### src/rtl/adc_spi_pkg.sv
// Shared constants and state encoding for the 8-channel 12-bit ADC serial link.
// Used by the responder RTL and by benches that drive the master side.
package adc_spi_pkg;

  localparam int FRAME_BITS   = 16;
  localparam int DATA_BITS    = 12;
  localparam int NUM_CH       = 8;
  localparam int CTRL_BITS    = 8;
  localparam int ADDR_LSB_BIT = 2;

  typedef enum logic [1:0] {
    IDLE,
    LOAD,
    SHIFT,
    DONE
  } state_t;

endpackage

### src/rtl/adc_spi_responder_sync_edge.sv
// Multi-flop synchronizer for an asynchronous pin, plus 1-clk rise/fall
// strobes derived from the synchronized level.
module sync_edge #(
  parameter int   STAGES  = 2,
  parameter logic RST_VAL = 1'b0
) (
  input  logic clk,
  input  logic rst,
  input  logic i_d,
  output logic o_level,
  output logic o_rise,
  output logic o_fall
);

  logic [STAGES-1:0] r_sync;
  logic              r_prev;

  always_ff @(posedge clk) begin
    if (rst) begin
      r_sync <= {STAGES{RST_VAL}};
      r_prev <= RST_VAL;
    end else begin
      r_sync <= {r_sync[STAGES-2:0], i_d};
      r_prev <= r_sync[STAGES-1];
    end
  end

  assign o_level = r_sync[STAGES-1];
  assign o_rise  = o_level & ~r_prev;
  assign o_fall  = ~o_level & r_prev;

endmodule

### src/rtl/adc_spi_responder.sv
// ADC emulator on the slave side of the serial link: decodes the channel
// address from din and shifts the selected 12-bit value out on dout.
module adc_spi_responder
  import adc_spi_pkg::*;
#(
  parameter int         SYNC_STAGES = 2,
  parameter logic [2:0] FIRST_ADDR  = 3'd0
) (
  input  logic        clk,
  input  logic        rst,
  input  logic        cs,
  input  logic        sclk,
  input  logic        din,
  input  logic [95:0] ch_values,
  output logic        dout,
  output logic        frame_done,
  output logic [2:0]  last_addr,
  output logic        busy
);

  localparam logic [4:0] LAST_BIT = 5'(FRAME_BITS - 1);
  localparam logic [4:0] FULL_CNT = 5'(FRAME_BITS);
  localparam logic [4:0] CTRL_CNT = 5'(CTRL_BITS);
  localparam int         ADD_MSB  = CTRL_BITS - 1 - ADDR_LSB_BIT;

  logic w_cs_lvl, w_cs_rise, w_cs_fall;
  logic w_sclk_lvl, w_sclk_rise, w_sclk_fall;
  logic w_din_lvl, w_din_rise, w_din_fall;
  logic w_unused;

  sync_edge #(.STAGES(SYNC_STAGES), .RST_VAL(1'b1)) u_cs (
    .clk(clk), .rst(rst), .i_d(cs),
    .o_level(w_cs_lvl), .o_rise(w_cs_rise), .o_fall(w_cs_fall)
  );

  sync_edge #(.STAGES(SYNC_STAGES), .RST_VAL(1'b0)) u_sclk (
    .clk(clk), .rst(rst), .i_d(sclk),
    .o_level(w_sclk_lvl), .o_rise(w_sclk_rise), .o_fall(w_sclk_fall)
  );

  sync_edge #(.STAGES(SYNC_STAGES), .RST_VAL(1'b0)) u_din (
    .clk(clk), .rst(rst), .i_d(din),
    .o_level(w_din_lvl), .o_rise(w_din_rise), .o_fall(w_din_fall)
  );

  assign w_unused = &{1'b0, w_sclk_lvl, w_din_rise, w_din_fall};

  state_t                r_state;
  logic [FRAME_BITS-1:0] r_shift;
  logic [CTRL_BITS-1:0]  r_ctrl;
  logic [4:0]            r_bit_cnt;
  logic [2:0]            r_next_addr;
  logic [2:0]            r_last_addr;
  logic                  r_dout;
  logic                  r_done;
  logic                  r_busy;
  logic [2:0]            w_add;
  logic [DATA_BITS-1:0]  w_sel;

  // Control bits shift in MSB-first, so the first bit ends up at the top.
  assign w_add = r_ctrl[ADD_MSB -: 3];
  assign w_sel = ch_values[DATA_BITS*r_next_addr +: DATA_BITS];

  always_ff @(posedge clk) begin
    if (rst) begin
      r_state     <= IDLE;
      r_shift     <= '0;
      r_ctrl      <= '0;
      r_bit_cnt   <= '0;
      r_next_addr <= FIRST_ADDR;
      r_last_addr <= '0;
      r_dout      <= 1'b0;
      r_done      <= 1'b0;
      r_busy      <= 1'b0;
    end else begin
      r_done <= 1'b0;
      unique case (r_state)
        IDLE: begin
          r_dout <= 1'b0;
          r_busy <= 1'b0;
          if (w_cs_fall) r_state <= LOAD;
        end
        LOAD: begin
          r_shift   <= {{(FRAME_BITS-DATA_BITS){1'b0}}, w_sel};
          r_ctrl    <= '0;
          r_bit_cnt <= '0;
          r_dout    <= 1'b0;
          r_busy    <= 1'b1;
          r_state   <= SHIFT;
          if (w_cs_rise) begin
            r_busy  <= 1'b0;
            r_state <= IDLE;
          end
        end
        SHIFT: begin
          if (w_sclk_rise && r_bit_cnt != FULL_CNT) begin
            if (r_bit_cnt < CTRL_CNT)
              r_ctrl <= {r_ctrl[CTRL_BITS-2:0], w_din_lvl};
            r_bit_cnt <= r_bit_cnt + 5'd1;
          end
          if (w_sclk_fall && r_bit_cnt != 5'd0 && r_bit_cnt != FULL_CNT) begin
            r_shift <= {r_shift[FRAME_BITS-2:0], 1'b0};
            r_dout  <= r_shift[FRAME_BITS-2];
          end
          // A 16th rise completes the frame even if cs rises in the same clk.
          if (w_sclk_rise && r_bit_cnt == LAST_BIT) begin
            r_state     <= DONE;
            r_done      <= 1'b1;
            r_next_addr <= w_add;
            r_last_addr <= w_add;
          end else if (w_cs_rise) begin
            r_state <= IDLE;
            r_dout  <= 1'b0;
            r_busy  <= 1'b0;
          end
        end
        DONE: begin
          if (w_cs_lvl) begin
            r_state <= IDLE;
            r_dout  <= 1'b0;
            r_busy  <= 1'b0;
          end else begin
            r_state <= LOAD;
          end
        end
        default: r_state <= IDLE;
      endcase
    end
  end

  assign dout       = r_dout;
  assign frame_done = r_done;
  assign last_addr  = r_last_addr;
  assign busy       = r_busy;

endmodule
### config.mk
export PLATFORM = ihp-sg13g2
export DESIGN_NAME = adc_spi_responder
export DESIGN_NICKNAME = d
export VERILOG_FILES = /design/src/rtl/adc_spi_pkg.sv /design/src/rtl/adc_spi_responder_sync_edge.sv /design/src/rtl/adc_spi_responder.sv
export SDC_FILE = /design/constraint.sdc
export NUM_CORES = 1
export LEC_CHECK = 0
export BUFFER_PORTS_ARGS = -buffer_cell sg13g2_buf_4
export CAP_MARGIN = 20
export CORE_ASPECT_RATIO = 1.2
export CORE_MARGIN = 20
export CORE_UTILIZATION = 45
export DETAILED_ROUTE_END_ITERATION = 10
export PLACE_DENSITY = 0.84
export SETUP_SLACK_MARGIN = 0.15
export SYNTH_ARGS = -nofsm -noshare
export SYNTH_HDL_FRONTEND = slang
export SYNTH_SLANG_ARGS = --single-unit
export TNS_END_PERCENT = 30
### constraint.sdc
create_clock -name clk -period 1 [get_ports clk]
set_input_delay 0.1 -clock clk [delete_from_list [all_inputs] [get_ports clk]]
set_output_delay 0.1 -clock clk [all_outputs]
set_load 0.01 [all_outputs]
# After elaboration in Yosys (flattened, before gate mapping)
# Cells that the tools add are included.
# word_totals
ff_bits,42
in_bits,101
output_inout_bits,6
word_cells,77
# op_classes
n_addsub,1
n_mul,1
magnitude_cmp,1
n_eq_ne,13
shift,1
muxes,23
bitwise,9
n_reduce_logical,15
# op_table
operator,count
$shiftx A96 B8 Y12,1
$pmux W15 S2,1
$mux W15,1
$mux W6,2
$pmux W6 S2,1
$pmux W5 S2,1
$mux W1,9
$mux W2,4
$ne A2 B2 Y1 const B,4
$pmux W2 S4,1
$reduce_and A2 Y1,4
$ne A2 B1 Y1 const B,3
$reduce_and A3 Y1,2
$add A5 B1 Y5 const B,1
$eq A5 B4 Y1 const B,1
$lt A5 B4 Y1 const B,1
$mul A2 B3 Y5 const A,1
$mux W5,1
$ne A5 B5 Y1 const B,1
$not A1 Y1,5
$reduce_bool A5 Y1,1
$and A1 B1 Y1,4
$eq A2 B2 Y1 const B,2
$logic_and A1 B1 Y1,4
other kinds (7),8

# Longest topological paths before layout
# Gate-level depths: netlist of run 1.
# depth
word_depth,8
depth_mapped,7
ltp_nobuf,4

# By module
# Synthesis of run 1 repeated with hierarchy kept, for this count alone.
# hier_totals
hier_cells,306
area_unflattened_um2,5307.0
# modules_own_cells
module,n_inst,cells_per_inst,area_per_inst_um2,seq_area_each_um2
adc_spi_responder,1,279,4686.4,1665.6
sync_edge at u_din ...,2,9,210.5,147.0
sync_edge at u_cs,1,9,199.6,147.0

# Worst setup path before layout of run 1
# Ideal clock, no wire load.
# synth_path
path_kind,register to register
startpoint,reg last_addr[2] (netlist name)
endpoint,reg r_shift[11]
setup_ps,125
arrival_ps,887
required_ps,875
setup_slack_ps,-12
stages_incl_launch_ff,7
path_buffers,2
period_less_slack_ps,1012
cell_sequence,dfrbpq_1 buf_4 buf_8 mux4_1 mux2_1 nand2_1 nand3_1
# synth_lines
element,line,rtl
end signal: assignment,adc_spi_responder.sv:84,"r_shift <= {{(FRAME_BITS-DATA_BITS){1'b0}}, w_sel};"
end signal: assignment,adc_spi_responder.sv:102,"r_shift <= {r_shift[FRAME_BITS-2:0], 1'b0};"
end: declaration,adc_spi_responder.sv:49,logic [FRAME_BITS-1:0] r_shift;

# Final worst setup path of run 1
# layout_path
startpoint,reg r_bit_cnt[0]
endpoint,reg r_shift[13]
# layout_between
elab_chain_len,5
word_cells_on_any_way,6
classes_between,eq/ne (2); reduce/logical (4)
# layout_rtl
element,line,rtl
start: declaration,adc_spi_responder.sv:51,logic [4:0] r_bit_cnt;
start signal: assignment,adc_spi_responder.sv:99,r_bit_cnt <= r_bit_cnt + 5'd1;
$reduce_bool A5 Y1,adc_spi_responder.sv:101,if (w_sclk_fall && r_bit_cnt != 5'd0 && r_bit_cnt != FULL_CNT) begin
$logic_and A1 B1 Y1,adc_spi_responder.sv:101,
$logic_and A1 B1 Y1 (*),adc_spi_responder.sv:101,
$ne A2 B2 Y1 (no source line) (*),-,
$reduce_and A2 Y1 (no source line) (*),-,
# Every way passes the cells marked *; elsewhere a longest branch is shown, timed or not.
# A chain may end at the register's enable or synchronous reset.

==> results.cfg, run 1 <==
[outcome]
outcome = finished, violations left
violations = setup timing

[critical_path]
start_kind = flop
critPathKind = reg2reg
cp.required_ns = 1.10
cp-end-kind = flop
worstPathMaxFanout = 7
cp.arrival_ns = 1.13
max_stage_delay_ns = 0.26
crit_buf_inv = 2
crit_family = simple AND/OR/NAND/NOR gates
slowest_stage = or4_2
crit_chain = or4_2 > nand3_1 > buf_1 > buf_1 > nand3_1 > a21oi_1

[floorplan]
rows = 30
taps = 0
die_area_sq_um = 21400
ios = 107
die_y_um = 156
die_w_um = 137
core_area_sq_um = 10900
start_util_pct = 46.3

[global_routing]
globalRoutemetal3Util_pct = 10.9
grt_pass1_wl_mm = 19.7
grt_antenna_before_repair = 0
grt_use_metal2_pct = 24.5
grt_overflow_total = 0
grt_max_degree = 9
grt_pass1_vias = 2824
grt_util_all_layers_pct = 8.34
gr-usage-metal4_pct = 0
grt_busiest_layer = Metal2

[placement]
dp_hpwl_mm = 10.7
place_ws_ns = -0.0365
place_area_sq_um = 7150
post-place-cells = 446
gp_congestion = 0.621
port_buffers = 106

[final_layout]
multi_input_area_sq_um = 2800
layout-drive-gt1-share_pct = 37.1
antennaDiodeCount = 0
final_nets = 576
fillers = 488
fin_cells = 480
post-route-util_pct = 69.9
final-seq-area_sq_um = 2070
fin_area_sq_um = 7640
syn_to_final_growth_pct = 51.1

[route]
post-route-drc-count = 0
drt_iter0_drc = 207
wl_per_cell_um = 27.3
first_pass_iters = 4
routed_wl_mm = 13.1
vias_per_cell = 5.79
ant_nets = 0
vias = 2778

[power_and_ir_drop]
powerDensity_nw_per_um2 = 449
p_sw_mw = 0.508
power_mw = 3.43
p_leak_nw = 273
p_int_mw = 2.92
power_frac_seq_pct = 66.9
clkPwrFrac_pct = 21.4
peakVddDrop_uv = 5660
swShare_pct = 14.8
power_frac_comb_pct = 11.7

[clock_network]
cts_buffers = 9
clock_latency_ns = 0.22
root_buffer = buf_4
clk_path_buf_depth = 2
htreeDepth = 3
cts_tree = done
cts.sinks = 42
cts.clk_slew.worst_paths_ns = 0.04

[synthesis]
yosysUniqueCellTypes = 31
syn_area_sq_um = 5060
ys_ff_latch = 42
avgSynthCellArea_sq_um = 18.7
yosysSeqAreaShare_pct = 40.7
syn_inst = 271
yosysWarnings = 1

[sta]
rsz0062_at_grt = yes
max_slew.worst_pin.slew_ns = 0.238
setup-violations-final = 17
setup_ws_ns = -0.0322
relSlewSlack_pct = 90.5
slew_viol_final = 0
setup_tns_ns = -0.278
finalCritPeriodShare_pct = 103
holdWs_ns = 0.0617
finalHoldViolCount = 0
drv_fanout = 0
max_clock_freq_mhz = 969
finClkSkew_ns = 0.00420
fin_crit_ns = 1.03

[min_path]
hold_path.class = in2reg

[job]
maxCapViolCount = 0
-- path summary, 6_finish.rpt --
| path | depth (start not counted) | slack (ns) | endpoint | start |
|---|---|---|---|---|
| setup / recovery | 6 | -0.03 | r_shift[13] | r_bit_cnt[0] |
| hold reg to reg | 1 | 0.26 | u_sclk.r_sync[1] | u_sclk.r_sync[0] |
| setup reg to reg | 6 | -0.03 | r_shift[13] | r_bit_cnt[0] |
| hold / removal | 2 | 0.06 | u_cs.r_sync[0] | cs |
-- flip-flops by register name, indices dropped and copies added (netlist names) --
signal         count
dout               1
u_sclk.r_sync      2
r_state            2
r_bit_cnt          5
frame_done         1
u_din.r_sync       2
u_sclk.r_prev      1
r_shift           15
r_ctrl             6
u_cs.r_prev        1
last_addr          3
u_cs.r_sync        2
busy               1
-- power groups by stage --
stage,sequential [mW],clock [mW],combinational (mW)
2_1_floorplan,2.32,0,0.129
3_3_place_gp,2.32,0,0.367
3_5_place_dp,2.32,0,0.379
4_1_cts,2.29,0.757,0.388
5_1_grt,2.29,0.824,0.433
6_report,2.29,0.733,0.402
-- final cells by class --
| class | instances | area share, % |
|---|---|---|
| multi-input combinational | 200 | 36.6 |
| clock inverter | 6 | 0.427 |
| clock buffer | 10 | 1.80 |
| sequential | 42 | 27.1 |
| tie | 42 | 3.99 |
| timing repair buffer | 176 | 29.8 |
| inverter | 4 | 0.285 |
-- worst register-to-register path, stage delays in order (launching register included) --
cell,delay (ns)
dfrbpq_2,0.21
or4_2,0.26
nand3_1,0.13
buf_1,0.10
buf_1,0.07
nand3_1,0.07
a21oi_1,0.07
-- synthesized netlist by cell type (all sizes together) --
cell	count	area [sq um]
dfrbpq	42	2060
nand3	38	345
nand2	30	218
buf	24	278
mux4	24	914
nor2b	21	194
a21oi	18	163
mux2	15	272
nand4	15	163
nand2b	6	59.9
nor2	5	36.3
nor3	5	45.4
o21ai	5	45.4
inv	4	21.8
nor4	4	65.3
or2	3	27.2
or4	3	47.2
and2	2	18.1
xor2	2	29.0
a21o	1	12.7
and3	1	12.7
and4	1	14.5
nand3b	1	12.7
tiehi	1	7.26
-- cell families (layout without fill, tap and decap cells) --
| group | after synthesis | count (layout) | synth area share (%) |
|---|---|---|---|
| xor+xnor | 2 | 2 | 0.574 |
| flops | 42 | 42 | 40.7 |
| other cells | 1 | 42 | 0.143 |
| buf+inv | 28 | 196 | 5.92 |
| mux | 39 | 39 | 23.4 |
| compound gates | 24 | 24 | 4.37 |
| simple gates | 135 | 135 | 24.9 |
-- per-layer routing --
metal / wire length (um) / share of wire [%]
Metal4: 667 / 5.1
Metal5: 0 / 0
Metal3: 4840 / 37
Metal2: 7610 / 58
-- repair_timing --
item | 4_1_cts | 5_1_grt
pin swaps | 38 | 20
setup buffers | 8 | 8
endpoints found under the setup margin | 36 | 35
gates resized for setup | 20 | 18
endpoints found under the hold margin | 0 | 2
gates cloned | 0 | 0
hold buffers | 0 | 2
-- layout by cell type, fill, tap and decap left out, types with 2 or more instances in the layout --
master,instances
nor4_2,4
nor2_1,4
nand2b_2,2
or4_2,2
nand2_2,5
buf_8,8
buf_1,39
buf_2,14
mux2_1,15
mux4_1,24
tiehi,42
xor2_1,2
nand4_1,15
dfrbpq_1,34
o21ai_1,5
nand2_1,25
buf_4,123
nor2b_1,18
nor3_1,2
nor3_2,3
nand3_1,38
and2_1,2
or2_1,3
inv_1,10
nor2b_2,3
a21oi_2,4
dlygate4sd3_1,2
nand2b_1,4
a21oi_1,14
dfrbpq_2,8
Note: power is estimated with default switching activity, not from simulation.
==> run 2: changes to the inputs <==
- TNS_END_PERCENT: 30 -> 5
==> results.cfg, run 2 (synthesized netlist as in run 1, its figures left out) <==
[outcome]
outcome = complete, no violations

[critical_path]
r2r_start = last_addr[2]
critPathKind = reg2reg
cp-end-kind = flop
cp.depth = 6
r2r_cells = 6
worstPathMaxFanout = 6
crit_buf_inv = 2
cp.arrival_ns = 1.09
r2r_setup_slack_ns = 0.006
startpoint = last_addr[2]
slowest_stage = mux4_1
crit_top_cell = buf_8
crit_family = multiplexers
cp.required_ns = 1.10
crit_chain = buf_8 > buf_8 > mux4_1 > mux2_1 > nand2_1 > nand3_1
max_stage_delay_ns = 0.22
worstSetupEndpoint = r_shift[2]
start_kind = flop
worst_r2r_endpoint = r_shift[2]

[sta]
setup-violations-final = 0
rsz0062_at_grt = yes
finalHoldViolCount = 0
holdWs_ns = 0.0576
setup_ws_ns = 0.00589
relSlewSlack_pct = 91.4
drv_fanout = 0
slew_viol_final = 0
finClkSkew_ns = 0.00638
fin_crit_ns = 0.994
max_clock_freq_mhz = 1010
setup_tns_ns = 0
finalCritPeriodShare_pct = 99.4
max_slew.worst_pin.slew_ns = 0.217

[floorplan]
die_y_um = 156
rows = 30
ios = 107
die_area_sq_um = 21400
start_util_pct = 46.3
die_w_um = 137
taps = 0
core_area_sq_um = 10900

[placement]
post-place-cells = 444
dp_hpwl_mm = 10.8
place_area_sq_um = 7200
port_buffers = 106
place_ws_ns = -0.0304
gp_congestion = 0.620

[min_path]
hold_path.class = in2reg

[clock_network]
cts.clk_slew.worst_paths_ns = 0.05
root_buffer = buf_4
cts_tree = done
cts_buffers = 9
htreeDepth = 3
clk_path_buf_depth = 2
clock_latency_ns = 0.22
cts.sinks = 42

[final_layout]
largest_register_ff_count = 15
largest_registers = r_shift x15, r_ctrl x6, r_bit_cnt x5
post-route-util_pct = 69.8
layout-drive-gt1-share_pct = 38.8
multi_input_area_sq_um = 2780
fin_cells = 467
syn_to_final_growth_pct = 50.8
final-seq-area_sq_um = 2080
fin_area_sq_um = 7630
regMostFlops = r_shift
antennaDiodeCount = 0
fillers = 504
mostFrequentLayoutCells = 120 x buf_4, 42 x tiehi, 38 x nand3_1, 32 x dfrbpq_1
final_nets = 564
final_common_cell = buf_4

[route]
wl_metal2_mm = 7.67
wl_metal3_mm = 4.76
ant_nets = 0
wl_metal4_um = 771
first_pass_iters = 4
wl_per_cell_um = 28.3
post-route-drc-count = 0
routed_wl_mm = 13.2
vias = 2767
drt_iter0_drc = 171
vias_per_cell = 5.93

[power_and_ir_drop]
powerDensity_nw_per_um2 = 450
peakVddDrop_uv = 5910
power_mw = 3.44
p_leak_nw = 273

[global_routing]
grt_max_degree = 9
grt_pass1_vias = 2783
grt_util_all_layers_pct = 8.40
grt_pass1_wl_mm = 19.7
grt_antenna_before_repair = 0
grt_overflow_total = 0

[job]
maxCapViolCount = 0
## run 2: cell types whose count changed in the layout (fill, tap and decap cells not counted), sizes merged
cell and delta:
buf -13
## run 2: repair_timing
| action | in CTS | in global routing |
|---|---|---|
| pin swaps | 35 | 22 |
| hold buffers | 0 | 2 |
| endpoints found under the hold margin | 0 | 2 |
| gates resized for setup | 29 | 16 |
| endpoints found under the setup margin | 36 | 36 |
| setup buffers | 4 | 2 |
| gates cloned | 0 | 0 |
## run 2: per-layer routing
metal   share of wire (%)  track usage, %
Metal5               0.17               0
Metal4                5.8               0
Metal3                 36            10.8
Metal2                 58            24.9
## run 2: area by class of cell
cell class,count,share of cell area (%)
clock buffer,9,1.71
clock inverter,6,0.428
inverter,4,0.285
multi-input combinational,200,36.4
sequential,42,27.2
tie,42,3.99
timing repair buffer,164,29.9
## run 2: power breakdown
group	internal [mW]	switching, mW	total (mW)
Combinational	0.276	0.129	0.405
Sequential	2.29	0.00723	2.29
Clock	0.349	0.390	0.739
Total	2.91	0.526	3.44
## run 2: worst reg2reg max path: cells and delay by family, from the launching register on
kind / cells / stage delay, ns
AND/OR/NAND/NOR: 2 / 0.13
buffers and inverters: 2 / 0.18
flip-flops: 1 / 0.20
multiplexers: 2 / 0.36
## run 2: worst min path at each step
stage | start | to | slack [ns] | depth (start not counted)
floorplan | din | u_din.r_sync[0] | 0.19 | 1
global placement | u_sclk.r_sync[0] | u_sclk.r_sync[1] | 0.25 | 1
detailed placement | u_sclk.r_sync[0] | u_sclk.r_sync[1] | 0.25 | 1
CTS | sclk | u_sclk.r_sync[0] | 0.01 | 2
global route | cs | u_cs.r_sync[0] | 0.02 | 2
finish | cs | u_cs.r_sync[0] | 0.06 | 2
==> run 3: changes to the inputs <==
- PLACE_DENSITY: 0.84 -> 0.73
- SETUP_SLACK_MARGIN: 0.15 -> 0.02
==> results.cfg, run 3 (synthesized netlist as in run 1, its figures left out) <==
[outcome]
outcome = complete, no violations

[final_layout]
antennaDiodeCount = 0
final_nets = 558
syn_to_final_growth_pct = 46.9
mostFrequentLayoutCells = 121 x buf_4, 42 x tiehi, 38 x nand3_1, 34 x dfrbpq_1, 28 x nand2_1
fin_cells = 461
layout-drive-gt1-share_pct = 34.5
final_common_cell = buf_4
largest_register_ff_count = 15
largest_registers = r_shift x15, r_ctrl x6, r_bit_cnt x5
regMostFlops = r_shift

[critical_path]
cp.required_ns = 1.11
crit_chain = buf_8 > buf_4 > mux4_1 > mux2_1 > nand2_1 > nand3_1
cp-end-kind = flop
slowest_stage = mux4_1
critPathKind = reg2reg
start_kind = flop
worstPathMaxFanout = 5
cp.arrival_ns = 1.08
max_stage_delay_ns = 0.23

[sta]
max_slew.worst_pin.slew_ns = 0.177
relSlewSlack_pct = 92.9
fin_crit_ns = 0.971
drv_fanout = 0
slew_viol_final = 0
holdWs_ns = 0.0178
finalCritPeriodShare_pct = 97.1
rsz0062_at_grt = yes
setup_tns_ns = 0
finalHoldViolCount = 0
max_clock_freq_mhz = 1030
finClkSkew_ns = 0.00554
setup-violations-final = 0

[floorplan]
die_area_sq_um = 21400
rows = 30
ios = 107
die_y_um = 156
taps = 0
core_area_sq_um = 10900
start_util_pct = 46.3
die_w_um = 137

[route]
post-route-drc-count = 0
routed_wl_mm = 12.1
vias = 2556
ant_nets = 0
vias_per_cell = 5.54
wl_per_cell_um = 26.2
first_pass_iters = 4
drt_iter0_drc = 91

[clock_network]
cts.clk_slew.worst_paths_ns = 0.05
root_buffer = buf_4
clock_latency_ns = 0.23
clk_path_buf_depth = 2
htreeDepth = 3
cts.sinks = 42
cts_tree = done
cts_buffers = 9

[power_and_ir_drop]
peakVddDrop_uv = 5190
p_int_mw = 2.90
p_leak_nw = 277
powerDensity_nw_per_um2 = 461
power_frac_seq_pct = 66.9
power_frac_comb_pct = 11.2
clkPwrFrac_pct = 21.9
swShare_pct = 15.4
p_sw_mw = 0.527

[global_routing]
grt_antenna_before_repair = 0
grt_pass1_wl_mm = 18.8
grt_overflow_total = 0
grt_util_all_layers_pct = 8.04
grt_pass1_vias = 2836
grt_max_degree = 9

[placement]
port_buffers = 106
post-place-cells = 443
dp_hpwl_mm = 10.3
gp_congestion = 0.626

[min_path]
hold_path.class = in2reg

[job]
maxCapViolCount = 0
[run 3: cell count changes in the layout (fill, tap and decap cells not counted), moves of 2 or more]
cell	delta
buf_8	-7
buf_1	+5
buf_2	-5
a21oi_1	+4
a21oi_2	-4
nand2_1	+4
nand2_2	-4
dfrbpq_1	+2
dfrbpq_2	-2
nor3_1	+2
nor3_2	-2
[run 3: cell type report]
class,instances,area [sq um]
clock buffer,9,131
clock inverter,6,32.7
fill,529,3510
inverter,4,21.8
timing repair buffer,158,2150
multi-input combinational,200,2720
sequential,42,2070
tie,42,305
[run 3: what timing repair did]
action                                  4_1_cts  5_1_grt
pin swaps                                     0       15
hold buffers                                  0        1
endpoints found under the setup margin       15       34
hold endpoints to repair                      0        1
resized for setup                             7       19
cloned                                        0        0
setup buffers                                 2        0
[run 3: path summary, 6_finish.rpt]
path	from	endpoint	slack, ns	cells after the start
hold reg to reg	u_din.r_sync[0]	u_din.r_sync[1]	0.26	1
hold / removal	din	u_din.r_sync[0]	0.02	2
setup reg to reg	last_addr[2]	r_shift[6]	0.03	6
setup / recovery	last_addr[2]	r_shift[6]	0.03	6
[run 3: through the flow]
step	total power [mW]	worst slack (ns)	util (%)	instance area [sq um]
floorplan	2.45	0.0158	-	5370
global placement	2.68	0.0119	65.0	7110
detailed placement	2.69	-0.0365	65.0	7110
CTS	3.43	0.00543	67.0	7330
global route	3.53	-0.0409	68.0	7440
finish	3.43	0.0291	68.0	7440
[run 3: metal layers]
layer	wire length (um)	track usage [%]	vias up
Metal2	6600	20.8	1135
Metal4	136	0	0
Metal3	5360	12.5	27
Metal1	-	-	1394
Metal5	0	0	-
[run 3: power groups by stage]
stage | sequential (mW) | clock (mW) | combinational [mW]
floorplan | 2.32 | 0 | 0.129
global placement | 2.32 | 0 | 0.362
detailed placement | 2.32 | 0 | 0.371
CTS | 2.29 | 0.768 | 0.373
global route | 2.29 | 0.830 | 0.412
finish | 2.29 | 0.751 | 0.383
[run 3: worst max-delay path, delay by kind of cell (launching register included)]
kind,cells,cell delay [ns]
muxes,2,0.34
DFF,1,0.19
buffers and inverters,2,0.20
and+or+nand+nor,2,0.11
